Note: the PDK is modified. The flow below ran on ASAP7 with modified .lib files, in which the cells' delays, pin capacitances and power were randomly rescaled. The results are therefore not those of the original ASAP7. The other PDK files (.lef, .gds, wire RC) are unchanged.

===== config.mk =====
export PLATFORM = asap7
export DESIGN_NAME = sample_capture_fifo
export DESIGN_NICKNAME = d
export VERILOG_FILES = /design/src/rtl/sample_capture_fifo.sv
export SDC_FILE = /design/constraint.sdc
export NUM_CORES = 1
export LEC_CHECK = 0
export BC_NLDM_LIB_FILES = /design/modified/asap7sc7p5t_AO_RVT_FF_nldm_211120.lib /design/modified/asap7sc7p5t_INVBUF_RVT_FF_nldm_220122.lib /design/modified/asap7sc7p5t_OA_RVT_FF_nldm_211120.lib /design/modified/asap7sc7p5t_SIMPLE_RVT_FF_nldm_211120.lib /design/modified/asap7sc7p5t_SEQ_RVT_FF_nldm_220123.lib
export BUFFER_PORTS_ARGS = -buffer_cell BUFx2_ASAP7_75t_R
export CAP_MARGIN = 40
export CORE_UTILIZATION = 45
export CORNER = BC
export DETAILED_ROUTE_END_ITERATION = 10
export GPL_TIMING_DRIVEN = 1
export PLACE_DENSITY_LB_ADDON = 0.2
export REMOVE_ABC_BUFFERS = 1
export SLEW_MARGIN = 40
export SYNTH_ARGS = -nofsm -noshare
export SYNTH_HDL_FRONTEND = slang
export SYNTH_SLANG_ARGS = --single-unit

===== constraint.sdc =====
# times in ps, capacitances in fF
create_clock -name crypto_clk -period 630 [get_ports crypto_clk]
set_input_delay 94.5 -clock crypto_clk [delete_from_list [all_inputs] [get_ports crypto_clk]]
set_output_delay 94.5 -clock crypto_clk [all_outputs]
set_load 2 [all_outputs]

===== src/rtl/sample_capture_fifo.sv =====
// First-word-fall-through capture FIFO for DUT sample words, with occupancy,
// sticky overflow and saturating drop-count status for the host side.
module sample_capture_fifo #(
    parameter int pOUTPUT_W = 4,
    parameter int pCOEFF_W  = 23,
    parameter int pADDR_W   = 3
) (
    input  logic                            crypto_clk,
    input  logic                            reset_n,
    input  logic                            i_clear,
    input  logic                            i_valid,
    input  logic [pOUTPUT_W*pCOEFF_W-1:0]   i_samples,
    output logic                            o_ready,
    input  logic                            i_pop,
    output logic [pOUTPUT_W*pCOEFF_W-1:0]   o_samples,
    output logic                            o_empty,
    output logic                            o_full,
    output logic [pADDR_W:0]                o_count,
    output logic                            o_overflow,
    output logic [7:0]                      o_drop_cnt
);

    localparam int WORD_W = pOUTPUT_W * pCOEFF_W;
    localparam int DEPTH  = 2 ** pADDR_W;
    localparam logic [pADDR_W:0] FULL_CNT = {1'b1, {pADDR_W{1'b0}}};

    logic [WORD_W-1:0]  mem_q [DEPTH];
    logic [pADDR_W-1:0] wr_ptr_q, wr_ptr_d;
    logic [pADDR_W-1:0] rd_ptr_q, rd_ptr_d;
    logic [pADDR_W:0]   count_q, count_d;
    logic               overflow_q, overflow_d;
    logic [7:0]         drop_cnt_q, drop_cnt_d;

    logic empty, full, push, pop, drop;

    // Full/empty come only from the registered count, so a same-cycle pop
    // never frees a slot for a same-cycle push.
    assign empty = (count_q == '0);
    assign full  = (count_q == FULL_CNT);
    assign push  = i_valid && !full && !i_clear;
    assign drop  = i_valid &&  full && !i_clear;
    assign pop   = i_pop   && !empty && !i_clear;

    always_comb begin
        wr_ptr_d   = wr_ptr_q;
        rd_ptr_d   = rd_ptr_q;
        count_d    = count_q;
        overflow_d = overflow_q;
        drop_cnt_d = drop_cnt_q;
        if (i_clear) begin
            wr_ptr_d   = '0;
            rd_ptr_d   = '0;
            count_d    = '0;
            overflow_d = 1'b0;
            drop_cnt_d = '0;
        end else begin
            if (push) wr_ptr_d = wr_ptr_q + 1'b1;
            if (pop)  rd_ptr_d = rd_ptr_q + 1'b1;
            case ({push, pop})
                2'b10:   count_d = count_q + 1'b1;
                2'b01:   count_d = count_q - 1'b1;
                default: count_d = count_q;
            endcase
            if (drop) begin
                overflow_d = 1'b1;
                if (drop_cnt_q != 8'hFF) drop_cnt_d = drop_cnt_q + 8'd1;
            end
        end
    end

    always_ff @(posedge crypto_clk or negedge reset_n) begin
        if (!reset_n) begin
            wr_ptr_q   <= '0;
            rd_ptr_q   <= '0;
            count_q    <= '0;
            overflow_q <= 1'b0;
            drop_cnt_q <= '0;
        end else begin
            wr_ptr_q   <= wr_ptr_d;
            rd_ptr_q   <= rd_ptr_d;
            count_q    <= count_d;
            overflow_q <= overflow_d;
            drop_cnt_q <= drop_cnt_d;
        end
    end

    // Storage is not reset; stale entries are hidden by the empty gate.
    always_ff @(posedge crypto_clk) begin
        if (push) mem_q[wr_ptr_q] <= i_samples;
    end

    assign o_samples  = empty ? '0 : mem_q[rd_ptr_q];
    assign o_empty    = empty;
    assign o_full     = full;
    assign o_ready    = ~full;
    assign o_count    = count_q;
    assign o_overflow = overflow_q;
    assign o_drop_cnt = drop_cnt_q;

endmodule


===== asap7_excerpts/config.mk =====
# Some lines of asap7/config.mk
# A value set with ?= is a default, which the design's own settings replace.
export DONT_USE_CELLS          = *x1p*_ASAP7* *xp*_ASAP7*
export DONT_USE_CELLS          += SDF* ICG*
export MIN_ROUTING_LAYER       ?= M2
export MIN_CLK_ROUTING_LAYER   ?= M4
export MAX_ROUTING_LAYER       ?= M7

===== asap7_excerpts/tech.lef =====
# Some lines of asap7/lef/asap7_tech_1x_201209.lef
LAYER M1
  TYPE ROUTING ;
  DIRECTION VERTICAL ;
  PITCH 0.036 ;
  WIDTH 0.018 ;
END M1
LAYER M2
  TYPE ROUTING ;
  DIRECTION HORIZONTAL ;
  WIDTH 0.018 ;
  PITCH 0.045 0.036 ;
END M2
LAYER M3
  TYPE ROUTING ;
  DIRECTION VERTICAL ;
  PITCH 0.036 ;
  WIDTH 0.018 ;
END M3
LAYER M4
  TYPE ROUTING ;
  DIRECTION HORIZONTAL ;
  PITCH 0.048 ;
  WIDTH 0.024 ;
END M4
LAYER M5
  TYPE ROUTING ;
  DIRECTION VERTICAL ;
  PITCH 0.048 ;
  WIDTH 0.024 ;
END M5
LAYER M6
  TYPE ROUTING ;
  DIRECTION HORIZONTAL ;
  PITCH 0.064 ;
  WIDTH 0.032 ;
END M6
LAYER M7
  TYPE ROUTING ;
  DIRECTION VERTICAL ;
  PITCH 0.064 ;
  WIDTH 0.032 ;
  TYPE ROUTING ;
  DIRECTION VERTICAL ;
END M7
# Some lines of asap7/lef/asap7sc7p5t_28_R_1x_220121a.lef
SITE asap7sc7p5t
  CLASS CORE ;
  SIZE 0.054 BY 0.270 ;
END asap7sc7p5t

===== asap7_excerpts/setRC.tcl =====
# Some lines of asap7/setRC.tcl
# Resistance in kohm and capacitance in fF, per um of wire. Final timing uses extracted values instead.
set_layer_rc -layer M2 -resistance 4.62311E-02 -capacitance 1.84542E-01
set_layer_rc -layer M3 -resistance 3.63251E-02 -capacitance 1.53955E-01
set_layer_rc -layer M4 -resistance 2.03083E-02 -capacitance 1.89434E-01
set_layer_rc -layer M5 -resistance 1.93005E-02 -capacitance 1.71593E-01
set_layer_rc -layer M6 -resistance 1.18619E-02 -capacitance 1.76146E-01
set_layer_rc -layer M7 -resistance 1.25311E-02 -capacitance 1.47030E-01
set_wire_rc -signal -resistance 3.23151E-02 -capacitance 1.73323E-01
set_wire_rc -clock -resistance 5.13971E-02 -capacitance 1.44549E-01

===== asap7_excerpts/modified/cells.lib =====
/* modified .lib: these are not the original PDK's values */
/* An excerpt, not the whole library; the values are the modified ones that the flow read. Cells:
   for some kinds of gate, the type with the most total area after synthesis of run 1. Some cells of
   the worst setup path after layout of run 1 are included. Some of that path's arcs have their
   delay table, with only the index points near the path's slews and loads. Of an arc's conditions,
   only those that set its delay on the path are kept. The other tables are samples, cut to their
   first index points. All files have the units and conditions of the first. Other cells, attributes
   and tables are omitted. */
/* /design/modified/asap7sc7p5t_AO_RVT_FF_nldm_211120.lib (modified) */
library (asap7sc7p5t_AO_RVT_FF_nldm_211120) {
  delay_model : table_lookup;
  capacitive_load_unit (1,ff);
  leakage_power_unit : "1pW";
  time_unit : "1ps";
  voltage_unit : "1V";
  nom_voltage : 0.77;
  lu_table_template (delay_template_7x7_x1) {
    variable_1 : input_net_transition;
    variable_2 : total_output_net_capacitance;
  }
  cell (AO21x2_ASAP7_75t_R) {
    area : 0.10206;
    leakage_power () {
      value : 83.726;
    }
    pin (Y) {
      direction : output;
      function : "(A1 * A2) + (B)";
      timing () {
        related_pin : "A1";
        timing_sense : positive_unate;
        timing_type : combinational;
        cell_rise (delay_template_7x7_x1) {
          index_1 ("5, 10, 20");
          index_2 ("1.44, 2.88");
          values ( \
            "21.4225, 25.042", \
            "22.7474, 26.3662", \
            "25.2416, 28.8534" \
          );
        }
      }
    }
    pin (A1) {
      direction : input;
      capacitance : 0.588653;
    }
    pin (A2) {
      direction : input;
      capacitance : 0.60378;
    }
    pin (B) {
      direction : input;
      capacitance : 0.60402;
    }
  }
}
/* /design/modified/asap7sc7p5t_INVBUF_RVT_FF_nldm_220122.lib (modified) */
library (asap7sc7p5t_INVBUF_RVT_FF_nldm_211120) {
  lu_table_template (delay_template_7x7_x1) {
    variable_1 : input_net_transition;
    variable_2 : total_output_net_capacitance;
  }
  cell (BUFx10_ASAP7_75t_R) {
    area : 0.20412;
    pin (Y) {
      direction : output;
      function : "A";
      timing () {
        related_pin : "A";
        timing_sense : positive_unate;
        timing_type : combinational;
        cell_fall (delay_template_7x7_x1) {
          index_1 ("20, 40, 80");
          index_2 ("46.08, 92.16, 184.32");
          values ( \
            "43.2997, 58.5906, 88.3809", \
            "51.1041, 66.3949, 96.2708", \
            "62.2017, 77.6465, 107.507" \
          );
        }
      }
    }
    pin (A) {
      direction : input;
      capacitance : 1.26863;
    }
  }
  cell (BUFx2_ASAP7_75t_R) {
    area : 0.0729;
    leakage_power () {
      value : 49.5778;
    }
    pin (Y) {
      direction : output;
      function : "A";
    }
    pin (A) {
      direction : input;
      capacitance : 0.54819;
    }
  }
  cell (INVx1_ASAP7_75t_R) {
    area : 0.04374;
    leakage_power () {
      value : 18.5912;
    }
    pin (Y) {
      direction : output;
      function : "!A";
      timing () {
        related_pin : "A";
        timing_sense : negative_unate;
        timing_type : combinational;
        cell_rise (delay_template_7x7_x1) {
          index_1 ("5, 10, 20");
          index_2 ("0.72, 1.44, 2.88");
          values ( \
            "8.28838, 11.4399, 17.6111", \
            "10.647, 14.1236, 20.267", \
            "13.985, 18.6029, 25.8796" \
          );
        }
      }
    }
    pin (A) {
      direction : input;
      capacitance : 0.786273;
    }
  }
}
/* /design/modified/asap7sc7p5t_OA_RVT_FF_nldm_211120.lib (modified) */
library (asap7sc7p5t_OA_RVT_FF_nldm_211120) {
  lu_table_template (delay_template_7x7_x1) {
    variable_1 : input_net_transition;
    variable_2 : total_output_net_capacitance;
  }
  power_lut_template (power_template_7x7_x1) {
    variable_1 : input_transition_time;
    variable_2 : total_output_net_capacitance;
  }
  cell (OA211x2_ASAP7_75t_R) {
    area : 0.11664;
    leakage_power () {
      value : 98.883;
    }
    pin (Y) {
      direction : output;
      function : "(A1 * B * C) + (A2 * B * C)";
      timing () {
        related_pin : "C";
        timing_sense : positive_unate;
        timing_type : combinational;
        when : "(A1 * A2 * B)";
        cell_fall (delay_template_7x7_x1) {
          index_1 ("80, 160, 320");
          index_2 ("1.44, 2.88");
          values ( \
            "65.9254, 69.9395", \
            "88.5084, 92.9245", \
            "122.234, 127.202" \
          );
        }
      }
      internal_power () {
        related_pin : "C";
        when : "(!A1 * A2 * B)";
        rise_power (power_template_7x7_x1) {
          index_1 ("5, 10, 20");
          index_2 ("1.44, 2.88, 5.76");
          values ( \
            "0.208009, 0.213447, 0.221816", \
            "0.20608, 0.211334, 0.219776", \
            "0.203686, 0.208124, 0.210713" \
          );
        }
      }
    }
    pin (A1) {
      direction : input;
      capacitance : 0.676458;
    }
    pin (A2) {
      direction : input;
      capacitance : 0.713024;
    }
    pin (B) {
      direction : input;
      capacitance : 0.546271;
    }
    pin (C) {
      direction : input;
      capacitance : 0.559076;
    }
  }
}
/* /design/modified/asap7sc7p5t_SIMPLE_RVT_FF_nldm_211120.lib (modified) */
library (asap7sc7p5t_SIMPLE_RVT_FF_nldm_250407) {
  lu_table_template (delay_template_7x7) {
    variable_1 : input_net_transition;
    variable_2 : total_output_net_capacitance;
  }
  power_lut_template (power_template_7x7) {
    variable_1 : input_transition_time;
    variable_2 : total_output_net_capacitance;
  }
  cell (AND3x1_ASAP7_75t_R) {
    area : 0.08748;
    cell_leakage_power : 32.886;
    leakage_power () {
      value : 32.886;
    }
    pin (Y) {
      direction : output;
      function : "(A * B * C)";
      timing () {
        related_pin : "C";
        timing_sense : positive_unate;
        timing_type : combinational;
        cell_fall (delay_template_7x7) {
          index_1 ("10, 20");
          index_2 ("0.72, 1.44");
          values ( \
            "11.7924, 13.5483", \
            "14.3771, 16.1621" \
          );
        }
      }
    }
    pin (A) {
      direction : input;
      capacitance : 0.679455;
    }
    pin (B) {
      direction : input;
      capacitance : 0.636945;
    }
    pin (C) {
      direction : input;
      capacitance : 0.671234;
    }
  }
  cell (FAx1_ASAP7_75t_R) {
    area : 0.20412;
    cell_leakage_power : 110.527;
    leakage_power () {
      value : 110.527;
    }
    pin (CON) {
      direction : output;
      function : "(!A * !B) + (!A * !CI) + (!B * !CI)";
      timing () {
        related_pin : "A";
        timing_sense : negative_unate;
        timing_type : combinational;
        cell_rise (delay_template_7x7) {
          index_1 ("5, 10");
          index_2 ("0.72, 1.44");
          values ( \
            "20.6478, 26.2042", \
            "22.6386, 28.2137" \
          );
        }
      }
    }
    pin (SN) {
      direction : output;
      function : "(A * B * !CI) + (A * !B * CI) + (!A * B * CI) + (!A * !B * !CI)";
    }
    pin (A) {
      direction : input;
      capacitance : 1.98198;
    }
    pin (B) {
      direction : input;
      capacitance : 2.17472;
    }
    pin (CI) {
      direction : input;
      capacitance : 1.60175;
    }
  }
  cell (NAND2x1_ASAP7_75t_R) {
    area : 0.08748;
    cell_leakage_power : 34.3207;
    leakage_power () {
      value : 34.3207;
    }
    pin (Y) {
      direction : output;
      function : "(!A) + (!B)";
      timing () {
        related_pin : "A";
        timing_sense : negative_unate;
        timing_type : combinational;
        cell_rise (delay_template_7x7) {
          index_1 ("5, 10, 20");
          index_2 ("0.72, 1.44, 2.88");
          values ( \
            "9.46103, 11.9038, 16.6521", \
            "11.4607, 13.918, 18.6987", \
            "14.999, 17.9229, 22.8921" \
          );
        }
      }
    }
    pin (A) {
      direction : input;
      capacitance : 1.14372;
    }
    pin (B) {
      direction : input;
      capacitance : 1.14538;
    }
  }
  cell (NOR2x1_ASAP7_75t_R) {
    area : 0.08748;
    cell_leakage_power : 39.4507;
    leakage_power () {
      value : 39.4507;
    }
    pin (Y) {
      direction : output;
      function : "(!A * !B)";
      timing () {
        related_pin : "A";
        timing_sense : negative_unate;
        timing_type : combinational;
        cell_rise (delay_template_7x7) {
          index_1 ("5, 10");
          index_2 ("0.72, 1.44");
          values ( \
            "10.0221, 12.8124", \
            "11.8222, 14.7016" \
          );
        }
      }
      internal_power () {
        related_pin : "B";
        rise_power (power_template_7x7) {
          index_1 ("5, 10");
          index_2 ("0.72, 1.44");
          values ( \
            "0.576949, 0.590283", \
            "0.562125, 0.573182" \
          );
        }
      }
    }
    pin (A) {
      direction : input;
      capacitance : 1.04586;
    }
    pin (B) {
      direction : input;
      capacitance : 1.06002;
    }
  }
  cell (OR3x1_ASAP7_75t_R) {
    area : 0.08748;
    cell_leakage_power : 49.5086;
    leakage_power () {
      value : 49.5086;
    }
    pin (Y) {
      direction : output;
      function : "(A) + (B) + (C)";
      timing () {
        related_pin : "C";
        timing_sense : positive_unate;
        timing_type : combinational;
        cell_fall (delay_template_7x7) {
          index_1 ("10, 20");
          index_2 ("0.72, 1.44");
          values ( \
            "21.2515, 23.8946", \
            "23.0053, 25.6362" \
          );
        }
      }
    }
    pin (A) {
      direction : input;
      capacitance : 0.588326;
    }
    pin (B) {
      direction : input;
      capacitance : 0.551868;
    }
    pin (C) {
      direction : input;
      capacitance : 0.581641;
    }
  }
  cell (TIEHIx1_ASAP7_75t_R) {
    area : 0.04374;
    cell_leakage_power : 0.415126;
    leakage_power () {
      value : 0.415126;
    }
    pin (H) {
      direction : output;
      function : "1";
    }
  }
  cell (XNOR2x2_ASAP7_75t_R) {
    area : 0.16038;
    cell_leakage_power : 140.472;
    leakage_power () {
      value : 140.472;
    }
    pin (Y) {
      direction : output;
      function : "(A * B) + (!A * !B)";
      timing () {
        related_pin : "A";
        timing_sense : non_unate;
        timing_type : combinational;
        cell_rise (delay_template_7x7) {
          index_1 ("5, 10");
          index_2 ("1.44, 2.88");
          values ( \
            "31.1029, 34.504", \
            "32.8361, 36.2452" \
          );
        }
      }
    }
    pin (A) {
      direction : input;
      capacitance : 1.24458;
    }
    pin (B) {
      direction : input;
      capacitance : 1.16649;
    }
  }
}
/* /design/modified/asap7sc7p5t_SEQ_RVT_FF_nldm_220123.lib (modified) */
library (asap7sc7p5t_SEQ_RVT_FF_nldm_220123) {
  lu_table_template (delay_template_7x7) {
    variable_1 : input_net_transition;
    variable_2 : total_output_net_capacitance;
  }
  power_lut_template (passive_power_template_7x1) {
    variable_1 : input_transition_time;
  }
  cell (DFFASRHQNx1_ASAP7_75t_R) {
    area : 0.37908;
    pin (QN) {
      direction : output;
      function : "IQN";
      timing () {
        related_pin : "CLK";
        timing_sense : non_unate;
        timing_type : rising_edge;
        cell_fall (delay_template_7x7) {
          index_1 ("10, 20, 40");
          index_2 ("2.88, 5.76");
          values ( \
            "75.3394, 90.3628", \
            "79.7146, 94.7388", \
            "86.1693, 101.206" \
          );
        }
      }
    }
    pin (CLK) {
      direction : input;
      capacitance : 0.578625;
    }
    pin (D) {
      direction : input;
      capacitance : 0.716943;
    }
    pin (RESETN) {
      direction : input;
      capacitance : 0.923345;
    }
    pin (SETN) {
      direction : input;
      capacitance : 1.33913;
    }
    ff (IQN,IQNN) {
      clear : "!SETN";
      clocked_on : "CLK";
      next_state : "!D";
      preset : "!RESETN";
    }
  }
  cell (DFFHQNx1_ASAP7_75t_R) {
    area : 0.2916;
    leakage_power () {
      value : 70.8281;
    }
    pin (QN) {
      direction : output;
      function : "IQN";
    }
    pin (CLK) {
      direction : input;
      capacitance : 0.600311;
      internal_power () {
        when : "(!D * !QN)";
        fall_power (passive_power_template_7x1) {
          index_1 ("5, 10");
          values ( \
            "0.744537, 0.738527" \
          );
        }
      }
    }
    pin (D) {
      direction : input;
      capacitance : 0.714552;
    }
    ff (IQN,IQNN) {
      clocked_on : "CLK";
      next_state : "!D";
    }
  }
}

Results with the modified .lib:
* Yosys cells after proc, flatten, opt, wreduce, memory -nomap -nowiden
Memories as Yosys holds them, arrays and structs flattened. Cells that the tools add are included.
Storage, ports and cells: output and inout bits 108, input port bits 97, flip-flop bits (word level) 19, memories kept 1, word-level logic and storage cells 46, RAM bits 736
Memories:
- mem_q | depth 8, bits a word 92, read ports 1, clocked after Yosys merged registers in 0, wr ports 1, RTL line 27 | logic [WORD_W-1:0] mem_q [DEPTH];
Operators by class: reduce and logical (&&, ||, !) cells 16, multiplexer cells 14, $add $sub $neg 5, bitwise operators 1, eq/ne operators 4
Operators by type and width (count):
- 2-to-1 mux 92 bit | 1
- 2-to-1 mux 8 bit | 3
- 2-to-1 mux 3 bit | 4
- adder 8 x 1 -> 8 bit, second input constant | 1
- != test 8 bit, second input constant | 1
- case mux 4 bit (2 select lines) | 1
- nonzero test 2 bit | 4
- adder 3 x 1 -> 3 bit, second input constant | 2
- logical AND 1 bit | 6
- adder 4 x 1 -> 4 bit, second input constant | 1
- equality test 4 bit, second input constant | 1
- zero test 4 bit | 1
- 2-to-1 mux 1 bit | 4
- 2-to-1 mux 4 bit | 1
- subtractor 4 x 1 -> 4 bit, second input constant | 1
- zero test 1 bit | 3
- nonzero test 3 bit | 1
- equality test 2 x 1 -> 1 bit, second input constant | 1
- equality test 2 bit, second input constant | 1
- AND reduction 2 bit | 1
- NOT 1 bit | 1

* Depth between registers and ports, before layout
Gate-level depths: netlist of run 1.
depth in word-level cells 7, mapped depth 10, mapped depth without buffers 8

* Worst setup path before layout of run 1
Ideal clock, no wire load.
path kind register to output, start register rd_ptr_q[1], end output o_samples[24], cell stages (with the launch flop) 8, arrival 242.0 ps, required time 535.5 ps, setup slack 293.5 ps, path buffers 3, cells stage by stage DFFASRHQNx1 > BUFx2 > INVx1 > BUFx2 > BUFx2 > OA211x2 > OR3x1 > AND3x1
On the way: longest elaborated chain between the ends 2
Ends and longest elaborated chain:
- start, declared | RTL line 29 | logic [pADDR_W-1:0] rd_ptr_q, rd_ptr_d;
- start signal, assigned | RTL line 80 | rd_ptr_q <= rd_ptr_d;
- memory (8 x 92 bit)
- 2-to-1 mux 92 bit | RTL line 92 | assign o_samples = empty ? '0 : mem_q[rd_ptr_q];
- end, declared | RTL line 15 | output logic [pOUTPUT_W*pCOEFF_W-1:0] o_samples,
No other way between the ends.

* Final worst setup path of run 1
start register rd_ptr_q[1], end output o_samples[71]
The elaborated chain is that of the path after synthesis.

* Cells and area after synthesis of run 1, for the excerpt's cell types
Instances and area:
- DFFHQNx1 | count 736, area of all instances 214.618 µm²
- NOR2x1 | count 651, area of all instances 56.949 µm²
- OA211x2 | count 370, area of all instances 43.157 µm²
- NAND2x1 | count 464, area of all instances 40.591 µm²
- AO21x2 | count 340, area of all instances 34.700 µm²
- INVx1 | count 392, area of all instances 17.146 µm²
- OR3x1 | count 195, area of all instances 17.059 µm²
- BUFx2 | count 183, area of all instances 13.341 µm²
- AND3x1 | count 98, area of all instances 8.573 µm²
- DFFASRHQNx1 | count 19, area of all instances 7.203 µm²
- XNOR2x2 | count 6, area of all instances 0.962 µm²
- FAx1 | count 1, area of all instances 0.204 µm²
- TIEHIx1 | count 1, area of all instances 0.044 µm²
- types not in the excerpt (19) | count 582, area of all instances 62.344 µm²
- all cells | count 4038, area of all instances 516.890 µm²

* Worst setup path after layout of run 1, arc by arc
With extracted wires. A load is pins plus wire; the timer also models wire resistance, so a delay can differ from the table's value at that load.
Start of the path: path kind register to output, clock arrival at the launching flip-flop 105.3 ps
Arc by arc:
- DFFASRHQNx1 | pins CLK -> QN, edge in and out rise -> fall, input wire delay 0.0 ps, slew at the input 18.7 ps, fanout 2, output load 3.62 fF, arc delay 82.9 ps
- BUFx10 | pins A -> Y, edge in and out fall -> fall, input wire delay 0.2 ps, slew at the input 48.8 ps, fanout 88, output load 73.82 fF, arc delay 54.8 ps
- BUFx6f | pins A -> Y, edge in and out fall -> fall, input wire delay 5.5 ps, slew at the input 71.1 ps, fanout 46, output load 41.63 fF, arc delay 42.5 ps
- BUFx16f | pins A -> Y, edge in and out fall -> fall, input wire delay 34.1 ps, slew at the input 118.1 ps, fanout 54, output load 45.18 fF, arc delay 51.9 ps
- OA211x2 | pins C -> Y, edge in and out fall -> fall, input wire delay 24.9 ps, slew at the input 85.0 ps, fanout 1, output load 0.72 fF, arc delay 65.3 ps
- OR3x1 | pins C -> Y, edge in and out fall -> fall, input wire delay 0.1 ps, slew at the input 14.7 ps, fanout 1, output load 0.70 fF, arc delay 22.0 ps
- AND3x1 | pins C -> Y, edge in and out fall -> fall, input wire delay 0.0 ps, slew at the input 11.8 ps, fanout 1, output load 1.15 fF, arc delay 13.3 ps
- BUFx2 | pins A -> Y, edge in and out fall -> fall, input wire delay 0.2 ps, slew at the input 8.6 ps, fanout 1, output load 2.11 fF, arc delay 20.5 ps
End of the path: arrival 523.6 ps, required time 535.5 ps, setup slack 11.9 ps

Results with the modified .lib:
==> results.py, run 1 <==
metrics = {
    "placement": {
        "gp_congestion": 0.540,
        "io_buffers": 204,
        "dp_hpwl_um": 6240,
        "dp_cells": 4319,
        "place_ws_ps": 148,
        "placed_area_sq_um": 516,
    },
    "synthesis": {
        "synth-seq-cells": 755,
        "synth_area_sq_um": 517,
        "post_synth_num_cell_types": 32,
        "ys.warnings.count": 1,
        "postSynthCellCount": 4038,
        "syn_avg_cell_area_sq_um": 0.128,
        "yosysSeqAreaShare_pct": 42.9,
    },
    "route": {
        "num_vias": 33200,
        "drt-total-wl_um": 10500,
        "avgViaCountPerCell": 7.52,
        "wire_per_inst_um": 2.38,
        "drt_iter0_drc": 763,
        "drc_errors": 0,
        "firstDrtPassIters": 4,
        "ant_nets": 0,
    },
    "layout": {
        "fin_area_sq_um": 537,
        "most-common-layout-cells": "736 x DFFHQNx1, 651 x NOR2x1, 464 x NAND2x1",
        "layout-drive-gt1-share_pct": 29.4,
        "antenna_cells": 0,
        "nNetsFinal": 4160,
        "layout.cells.most_common": "DFFHQNx1",
        "fill_cells": 5888,
        "area_growth_pct": 3.95,
        "layout.cells.non_filler": 4410,
    },
    "global_route": {
        "grt_max_degree": 100,
        "use_m2_pct": 24.7,
        "overflow": 0,
        "grt_pass1_wl_um": 16100,
        "grt_util_m3_pct": 19.0,
        "globalRouteTotalUtil_pct": 9.67,
        "global_route.usage.m4_pct": 1.78,
        "grt_busiest_layer": "M2",
        "grt_pass1_vias": 29300,
    },
    "timing": {
        "max_freq_mhz": 1620,
        "setup_tns_ps": 0,
        "setup_slack_ps": 11.9,
        "timing.final.crit_period_ps": 618,
        "setup_viol": 0,
        "rsz0062_at_grt": "false",
        "relSlewSlack_pct": 27.5,
        "hold_violations": 0,
        "drv_slew": 0,
        "worstMarginPinSlew_ps": 232,
        "finalCritPeriodShare_pct": 98.1,
        "clock_skew_ps": 10.5,
    },
    "job": {
        "drv_cap": 0,
    },
    "clocking": {
        "clk_latency_ps": 104,
        "cts.sinks": 755,
        "htreeDepth": 2,
        "path_clk_slew_ps": 25,
        "cts-root-buf": "BUFx8",
        "cts_tree": "done",
        "cts_made_buffers": 44,
        "cts_setup_buffers": 0,
        "clockBufferDepth": 3,
    },
    "power_and_ir_drop": {
        "p_total_mw": 6.90,
        "leakage_nw": 226,
        "powerDensity_nw_per_um2": 12800,
        "ir_drop_mv": 4.72,
    },
    "run_status": {
        "outcome": "finished clean",
    },
    "die": {
        "pin_count": 205,
        "rows": 125,
        "die_w_um": 35.9,
        "die_area_sq_um": 1290,
        "core-area_sq_um": 1140,
        "die_y_um": 35.9,
        "start_util_pct": 45.2,
    },
    "setup_path": {
        "critPathArrivalTime_ps": 524,
        "cp.required_ps": 536,
        "critPathMaxFanout": 88,
        "worstSetupEndpointType": "output port",
        "crit_type": "reg -> out",
        "worst_setup_path_start_kind": "flop",
    },
    "min_path": {
        "hold_path.class": "in -> reg",
    },
}
-- report_power, final --
part	leakage [nW]	switching, mW	internal, mW	total [mW]
logic	167	1.25	1.45	2.70
registers	48.9	0.333	2.54	2.88
clock network	9.92	0.713	0.607	1.32
-- synthesized netlist by cell type, drive strengths merged --
cell       number  area share, %
AND4            7           0.14
NOR2          651             11
BUF           327            6.7
XNOR2           7           0.22
TIEHI           1         0.0085
XOR2            1          0.031
AOI21           3          0.068
AND5            2           0.11
NAND2         464            7.9
FA              1          0.039
DFFHQN        736             42
AO21          645             12
OR4             4          0.079
OA211         370            8.3
DFFASRHQN      19            1.4
INV           394            3.3
AND2            7           0.12
OAI21           4          0.090
NAND3           1          0.056
OR2             3          0.051
OA21           95            1.9
OR5             2          0.045
AND3           98            1.7
OR3           195            3.3
AOI211          1          0.034
-- per-layer routing --
metal  wire length (um)  part of all wire, %
M7                    0                    0
M6                    0                    0
M5                  246                  2.3
M4                  710                  6.8
M3                 4860                   46
M2                 4700                   45
-- area by class of cell --
type	count	area [sq um]	share of cell area [%]
multi-input cells	2561	243	45.2
flip-flops and latches	755	222	41.3
repair buffers	287	26.7	4.96
inverters	394	17.3	3.23
clock buffers	69	17.2	3.20
well taps	313	9.13	1.70
clock inverters	12	1.22	0.228
tie cells	19	0.831	0.155
-- flip-flops by register name, indices dropped and copies added (netlist names) --
signal,cells
mem_q,736
o_count,4
o_drop_cnt,8
o_overflow,1
rd_ptr_q,3
wr_ptr_q,3
-- stage by stage --
step | hold WS, ps | utilization (%)
6_report | 13.2 | 47.0
2_1_floorplan | 60.7 | -
3_3_place_gp | 64.4 | 45.2
4_1_cts | 4.51 | 46.8
3_5_place_dp | 65.4 | 45.2
5_1_grt | 4.62 | 47.0
-- final timing paths --
check                      slack [ps]           from       endpoint  depth (start not counted)
max reg2reg                       185     o_count[2]   mem_q[3][61]                          6
min in group asynchronous          23        reset_n     o_overflow                          3
min reg2reg                        65     o_overflow     o_overflow                          1
max                                12    rd_ptr_q[1]  o_samples[71]                          7
min                                13  i_samples[82]   mem_q[7][82]                          2
max in group asynchronous         538        reset_n  o_drop_cnt[5]                          4
-- logic make-up (layout without fill, tap and decap cells) --
| group | count (synthesis) | in the layout | synth area share, % |
|---|---|---|---|
| AND/OR/NAND/NOR | 1434 | 1434 | 24.4 |
| AO/OA/AOI/OAI | 1118 | 1118 | 22.3 |
| flip-flops | 755 | 755 | 42.9 |
| buffers and inverters | 721 | 762 | 10.1 |
| XOR/XNOR | 8 | 8 | 0.251 |
| adder cells (fa/ha/maj) | 1 | 1 | 0.0395 |
| other | 1 | 19 | 0.00846 |
-- critical path, stage by stage (launching register included) --
cell and delay, ps:
DFFASRHQNx1 83, BUFx10 55, BUFx6f 43, BUFx16f 52, OA211x2 65, OR3x1 22
AND3x1 13, BUFx2 21
-- repair_timing --
action                                  CTS  global route
hold endpoints to repair                 19             0
gates resized for setup                   0             2
endpoints found under the setup margin    0            20
hold buffers                              3             0
No activity file was read; power rests on OpenSTA's default activity.
==> run 2, diff against run 1 <==
Settings changed: CTS_CLUSTER_DIAMETER set to 30, SKIP_LAST_GASP set to 1.
Clock period 630 ps to 786 ps, I/O delays scaled along.
Results with the modified .lib:
==> run 2 against run 1 <==
- global-route usage down 0.18 points
- wire length down 1.6%
- register-to-register slack better by 110 ps
- sequential power down 20%
- critical path type unchanged
- largest cell class unchanged
- highest routed layer unchanged
==> results.py, run 2 (synthesis gave the netlist of run 1 again) <==
metrics = {
    "route": {
        "drt-total-wl_um": 10300,
        "avgViaCountPerCell": 7.47,
        "num_vias": 32900,
        "drt_iter0_drc": 751,
        "drc_errors": 0,
        "firstDrtPassIters": 4,
        "ant_nets": 0,
        "wire_per_inst_um": 2.35,
        "routedLengthm2_um": 4640,
        "route.m4.wl_um": 686,
        "wl_m3_um": 4750,
    },
    "clocking": {
        "cts_hold_buf": 0,
        "clockBufferDepth": 3,
        "ctsResizeCount": 0,
        "clk_latency_ps": 103,
        "cts-root-buf": "BUFx8",
        "path_clk_slew_ps": 18,
        "cts_setup_buffers": 0,
        "cts.sinks": 755,
        "htreeDepth": 2,
        "cts_tree": "done",
        "cts_made_buffers": 45,
    },
    "layout": {
        "fin_area_sq_um": 540,
        "largest_reg_flops": 736,
        "fill_cells": 5826,
        "multi_input_area_sq_um": 243,
        "most-common-layout-cells": "736 x DFFHQNx1, 651 x NOR2x1, 464 x NAND2x1",
        "final_util_pct": 47.3,
        "area_growth_pct": 4.47,
        "seq_area_sq_um": 222,
        "layout.cells.most_common": "DFFHQNx1",
        "layout-drive-gt1-share_pct": 29.3,
        "antenna_cells": 0,
        "nNetsFinal": 4155,
        "registers.top_by_ff_count": "mem_q",
    },
    "timing": {
        "max_freq_mhz": 1590,
        "finalCritPeriodShare_pct": 80.0,
        "drv_slew": 0,
        "hold_violations": 0,
        "setup_viol": 0,
        "timing.final.crit_period_ps": 629,
        "rsz0062_at_grt": "false",
        "relSlewSlack_pct": 37.0,
        "worstMarginPinSlew_ps": 202,
        "clock_skew_ps": 8.59,
    },
    "min_path": {
        "hold_path.class": "in -> async",
    },
    "setup_path": {
        "endpoint": "o_samples[88]",
        "crit_type": "reg -> out",
        "r2r_start": "o_count[2]",
        "worstSetupEndpointType": "output port",
        "critPathMaxFanout": 89,
        "critPathArrivalTime_ps": 511,
        "crit_start": "rd_ptr_q[0]",
        "r2r_slack_ps": 299,
        "worst_setup_path_start_kind": "flop",
        "worstReg2RegEnd": "mem_q[7][59]",
        "r2r_cells": 6,
        "cp.required_ps": 668,
    },
    "die": {
        "die_w_um": 35.9,
        "die_area_sq_um": 1290,
        "die_y_um": 35.9,
        "start_util_pct": 45.2,
        "core-area_sq_um": 1140,
        "rows": 125,
        "pin_count": 205,
    },
    "placement": {
        "io_buffers": 204,
        "placed_area_sq_um": 519,
        "gp_congestion": 0.530,
        "dp_hpwl_um": 6140,
    },
    "global_route": {
        "grt_max_degree": 98,
        "globalRouteTotalUtil_pct": 9.49,
        "grt_pass1_wl_um": 15800,
        "overflow": 0,
        "grt_pass1_vias": 29100,
    },
    "run_status": {
        "outcome": "finished clean",
    },
    "power_and_ir_drop": {
        "ir_drop_mv": 2.95,
        "powerDensity_nw_per_um2": 10300,
        "leakage_nw": 228,
    },
    "job": {
        "drv_cap": 0,
    },
}
[run 2: cell count changes in the layout (fill, tap and decap cells not counted), moves of 2 or more]
cell,delta
BUFx2,-4
INVx2,-2
BUFx3,-9
BUFx4,-3
BUFx6f,-3
INVx5,+3
BUFx12f,+2
BUFx16f,+11
[run 2: worst min-delay path by stage]
stage	from	to	slack, ps	cells past startpoint
global route	reset_n	o_drop_cnt[4]	7	1
floorplan	o_overflow	o_overflow	61	1
CTS	reset_n	o_drop_cnt[4]	7	1
finish	reset_n	o_drop_cnt[4]	16	1
global placement	o_overflow	o_overflow	65	1
detailed placement	o_overflow	o_overflow	68	1
[run 2: power by group]
group	internal [mW]	leakage, nW	switching, mW	total, mW
sequential	2.04	48.9	0.266	2.30
combinational	1.16	169	1.00	2.16
clock	0.523	10.8	0.590	1.11
total	3.72	228	1.86	5.58
[run 2: per-stage QoR]
step                      cells  setup slack [ps]  hold WS [ps]  TNS, ps  total power [mW]
final                      4406               157          15.9        0              5.58
after global routing       4406               149          7.27        0              5.76
after CTS                  4404               207          6.72        0              5.60
after detailed placement   4321               282          67.5        0              4.52
after global placement     4303               279          64.7        0              4.51
after floorplan            3729             -3016          60.7  -251965              4.24
[run 2: routing by layer]
| layer | share of wire (%) | global-route usage [%] | vias to the layer above |
|---|---|---|---|
| M1 | - | - | 13300 |
| M2 | 45 | 24.1 | 18300 |
| M3 | 46 | 18.5 | 1179 |
| M4 | 6.6 | 1.86 | 189 |
| M5 | 2.6 | 1.91 | 0 |
| M6 | 0 | 0 | 0 |
| M7 | 0 | 0 | - |
[run 2: layout make-up]
cell class	count	share of cell area, %
Tap cell	313	1.69
Inverter	394	3.21
Clock inverter	14	0.321
Multi-Input combinational cell	2561	45.0
Tie cell	19	0.154
Sequential cell	755	41.1
Clock buffer	69	3.39
Timing Repair Buffer	281	5.14
[run 2: critical path, stage by stage, from the launching register on]
cell and delay (ps):
DFFASRHQNx1 94, BUFx4f 39, BUFx6f 24, BUFx24 28, BUFx16f 26, NAND2x1 42, OA211x2 33, OR3x1 14
AND3x1 17, BUFx2 21
==> run 3, diff against run 2 <==
Settings changed: ABC_AREA set to 1.
Clock period 786 ps to 570 ps, I/O delays scaled along.
Results with the modified .lib:
==> run 3 against run 2 <==
- sequential share of layout area rose by 0.27 points
- core utilization is 0.53 points higher
- critical path depth is 1 lower
- cell count increased by 1.3%
- synthesized cell count rose by 1.9%
- clock skew increased by 2.1 ps
==> results.py, run 3 <==
metrics = {
    "setup_path": {
        "r2r_cells": 10,
        "worstPathCellList": "BUFx6f > BUFx12f > BUFx16f > AO21x1 > AOI21x1 > OR4x1 > AND3x1 > BUFx2",
        "cp.required_ps": 485,
        "critPathMaxFanout": 56,
        "crit_type": "reg -> out",
        "slowest_stage": "DFFASRHQNx1",
        "worst-path-buf-inv": 4,
        "worstSetupEndpointType": "output port",
        "critPathTopFamily": "buffers and inverters",
        "critPathArrivalTime_ps": 463,
        "crit_cells": 8,
        "cp_slowest_stage_delay_ps": 74,
        "worst_setup_path_start_kind": "flop",
    },
    "min_path": {
        "hold_path.class": "in -> reg",
        "whs_path_depth": 2,
    },
    "clocking": {
        "cts-root-buf": "BUFx8",
        "cts.sinks": 755,
        "cts_made_buffers": 45,
        "clk_latency_ps": 103,
        "path_clk_slew_ps": 22,
        "clockBufferDepth": 3,
        "htreeDepth": 2,
        "cts_tree": "done",
    },
    "timing": {
        "timing.final.crit_period_ps": 549,
        "hold_violations": 0,
        "worstMarginPinSlew_ps": 183,
        "clock_skew_ps": 10.7,
        "setup_viol": 0,
        "drv_slew": 0,
        "relSlewSlack_pct": 42.7,
        "setup_tns_ps": 0,
        "finalCritPeriodShare_pct": 96.3,
        "max_freq_mhz": 1820,
        "holdWs_ps": 10.5,
    },
    "synthesis": {
        "post_synth_num_cell_types": 30,
        "synth_area_sq_um": 508,
        "postSynthCellCount": 4115,
        "synthArstFlopShare_pct": 2.52,
        "ys.flop_type": "DFFHQNx1",
        "synth_common_cells": "928 x AO21x1, 845 x AND3x1, 736 x DFFHQNx1",
        "yosysSeqAreaShare_pct": 43.7,
        "synth-seq-cells": 755,
        "syn_avg_cell_area_sq_um": 0.123,
        "synthTopCellsByArea": "DFFHQNx1 42%, AO21x1 16%, AND3x1 15%, NOR2x1 6.4%, AOI21x1 4.3%",
        "synth_top_area_share_pct": 42.3,
        "ys.warnings.count": 1,
        "synth_top_area_cell": "DFFHQNx1",
        "yosysMostFrequentCell": "AO21x1",
    },
    "die": {
        "die_w_um": 35.6,
        "die_y_um": 35.6,
        "pin_count": 205,
        "die_area_sq_um": 1270,
        "rows": 124,
        "start_util_pct": 45.2,
        "core-area_sq_um": 1120,
    },
    "placement": {
        "placed_area_sq_um": 512,
        "io_buffers": 204,
        "gp_congestion": 0.541,
        "dp_hpwl_um": 6690,
    },
    "route": {
        "avgViaCountPerCell": 8.21,
        "firstDrtPassIters": 4,
        "drt-total-wl_um": 12200,
        "ant_nets": 0,
        "num_vias": 36600,
        "drt_iter0_drc": 852,
        "wire_per_inst_um": 2.73,
        "drc_errors": 0,
    },
    "layout": {
        "fin_area_sq_um": 536,
        "area_growth_pct": 5.65,
        "most-common-layout-cells": "928 x AO21x1, 842 x AND3x1, 736 x DFFHQNx1",
        "registers.top_by_ff_count": "mem_q",
        "antenna_cells": 0,
        "layout.cells.most_common": "AO21x1",
        "largest_reg_flops": 736,
        "final_util_pct": 47.8,
        "layout-drive-gt1-share_pct": 10.6,
        "nNetsFinal": 4218,
    },
    "power_and_ir_drop": {
        "ir_drop_mv": 3.45,
        "powerDensity_nw_per_um2": 13400,
        "leakage_nw": 208,
    },
    "job": {
        "drv_cap": 0,
    },
    "global_route": {
        "globalRouteTotalUtil_pct": 11.2,
        "grt_pass1_vias": 32200,
        "grt_max_degree": 104,
        "overflow": 0,
        "grt_pass1_wl_um": 18400,
    },
    "run_status": {
        "outcome": "finished clean",
    },
}
## run 3: cell count changes after synthesis, moves of 18 or more
cell,change
OA211x2,-370
OR4x1,+180
NAND2x1,-445
AO21x1,+623
OR3x1,-191
AOI21x1,+185
BUFx4f,+18
NOR2x1,-277
BUFx12f,-24
AO21x2,-340
BUFx6f,-19
AND3x1,+747
BUFx2,+77
OA21x2,-93
## run 3: power breakdown
part,internal (mW),leakage (nW),switching (mW)
logic,1.23,144,1.29
clock network,0.688,10.3,0.803
registers,2.89,53.6,0.281
## run 3: cells by family after synthesis
logic type	Yosys count	synth area share, %
xor gates and xnor gates	2	0.0632
AOI/OAI and AO/OA	1128	20.6
DFF	755	43.7
other	1	0.00861
adders and majority gates	1	0.0402
and+or+nand+nor	1455	25.7
buffers and inverters	773	9.95
## run 3: final timing paths
check / end / slack [ps] / startpoint
min in group asynchronous: o_drop_cnt[1] / 13 / reset_n
max in group asynchronous: rd_ptr_q[1] / 525 / reset_n
max: o_samples[11] / 21 / rd_ptr_q[0]
min reg2reg: o_drop_cnt[6] / 70 / o_drop_cnt[6]
max reg2reg: mem_q[4][30] / 146 / o_count[3]
min: mem_q[4][57] / 11 / i_samples[57]
## run 3: final cells by class
class                   count  area (sq um)
multi-input cells        2586           236
fillers                  5781           586
well taps                 311          9.07
clock inverters            15          1.30
flip-flops and latches    755           222
inverters                 398          17.7
tie cells                  19         0.831
clock buffers              66          17.5
repair buffers            315          32.4
## run 3: timing repair
item,in CTS,in global routing
hold endpoints to repair,21,0
setup buffers,0,1
hold buffers,3,0
endpoints found under the setup margin,0,11
resized for setup,0,2
## run 3: per-layer routing
metal / global-route usage (%) / up-vias / wire, um
M7: 0 / - / 0
M6: 0 / 0 / 0
M1: - / 13900 / -
M4: 2.16 / 202 / 1070
M5: 1.70 / 2 / 249
M2: 28.9 / 20500 / 5230
M3: 22.0 / 2038 / 5640
## run 3: per-stage QoR
| step | setup slack (ps) | power (mW) | cells |
|---|---|---|---|
| finish | 21.1 | 7.18 | 4465 |
| global route | -0.148 | 7.39 | 4465 |
| CTS | 14.9 | 7.18 | 4444 |
| detailed placement | 131 | 5.75 | 4360 |
| global placement | 133 | 5.74 | 4355 |
| floorplan | -7323 | 5.91 | 3758 |
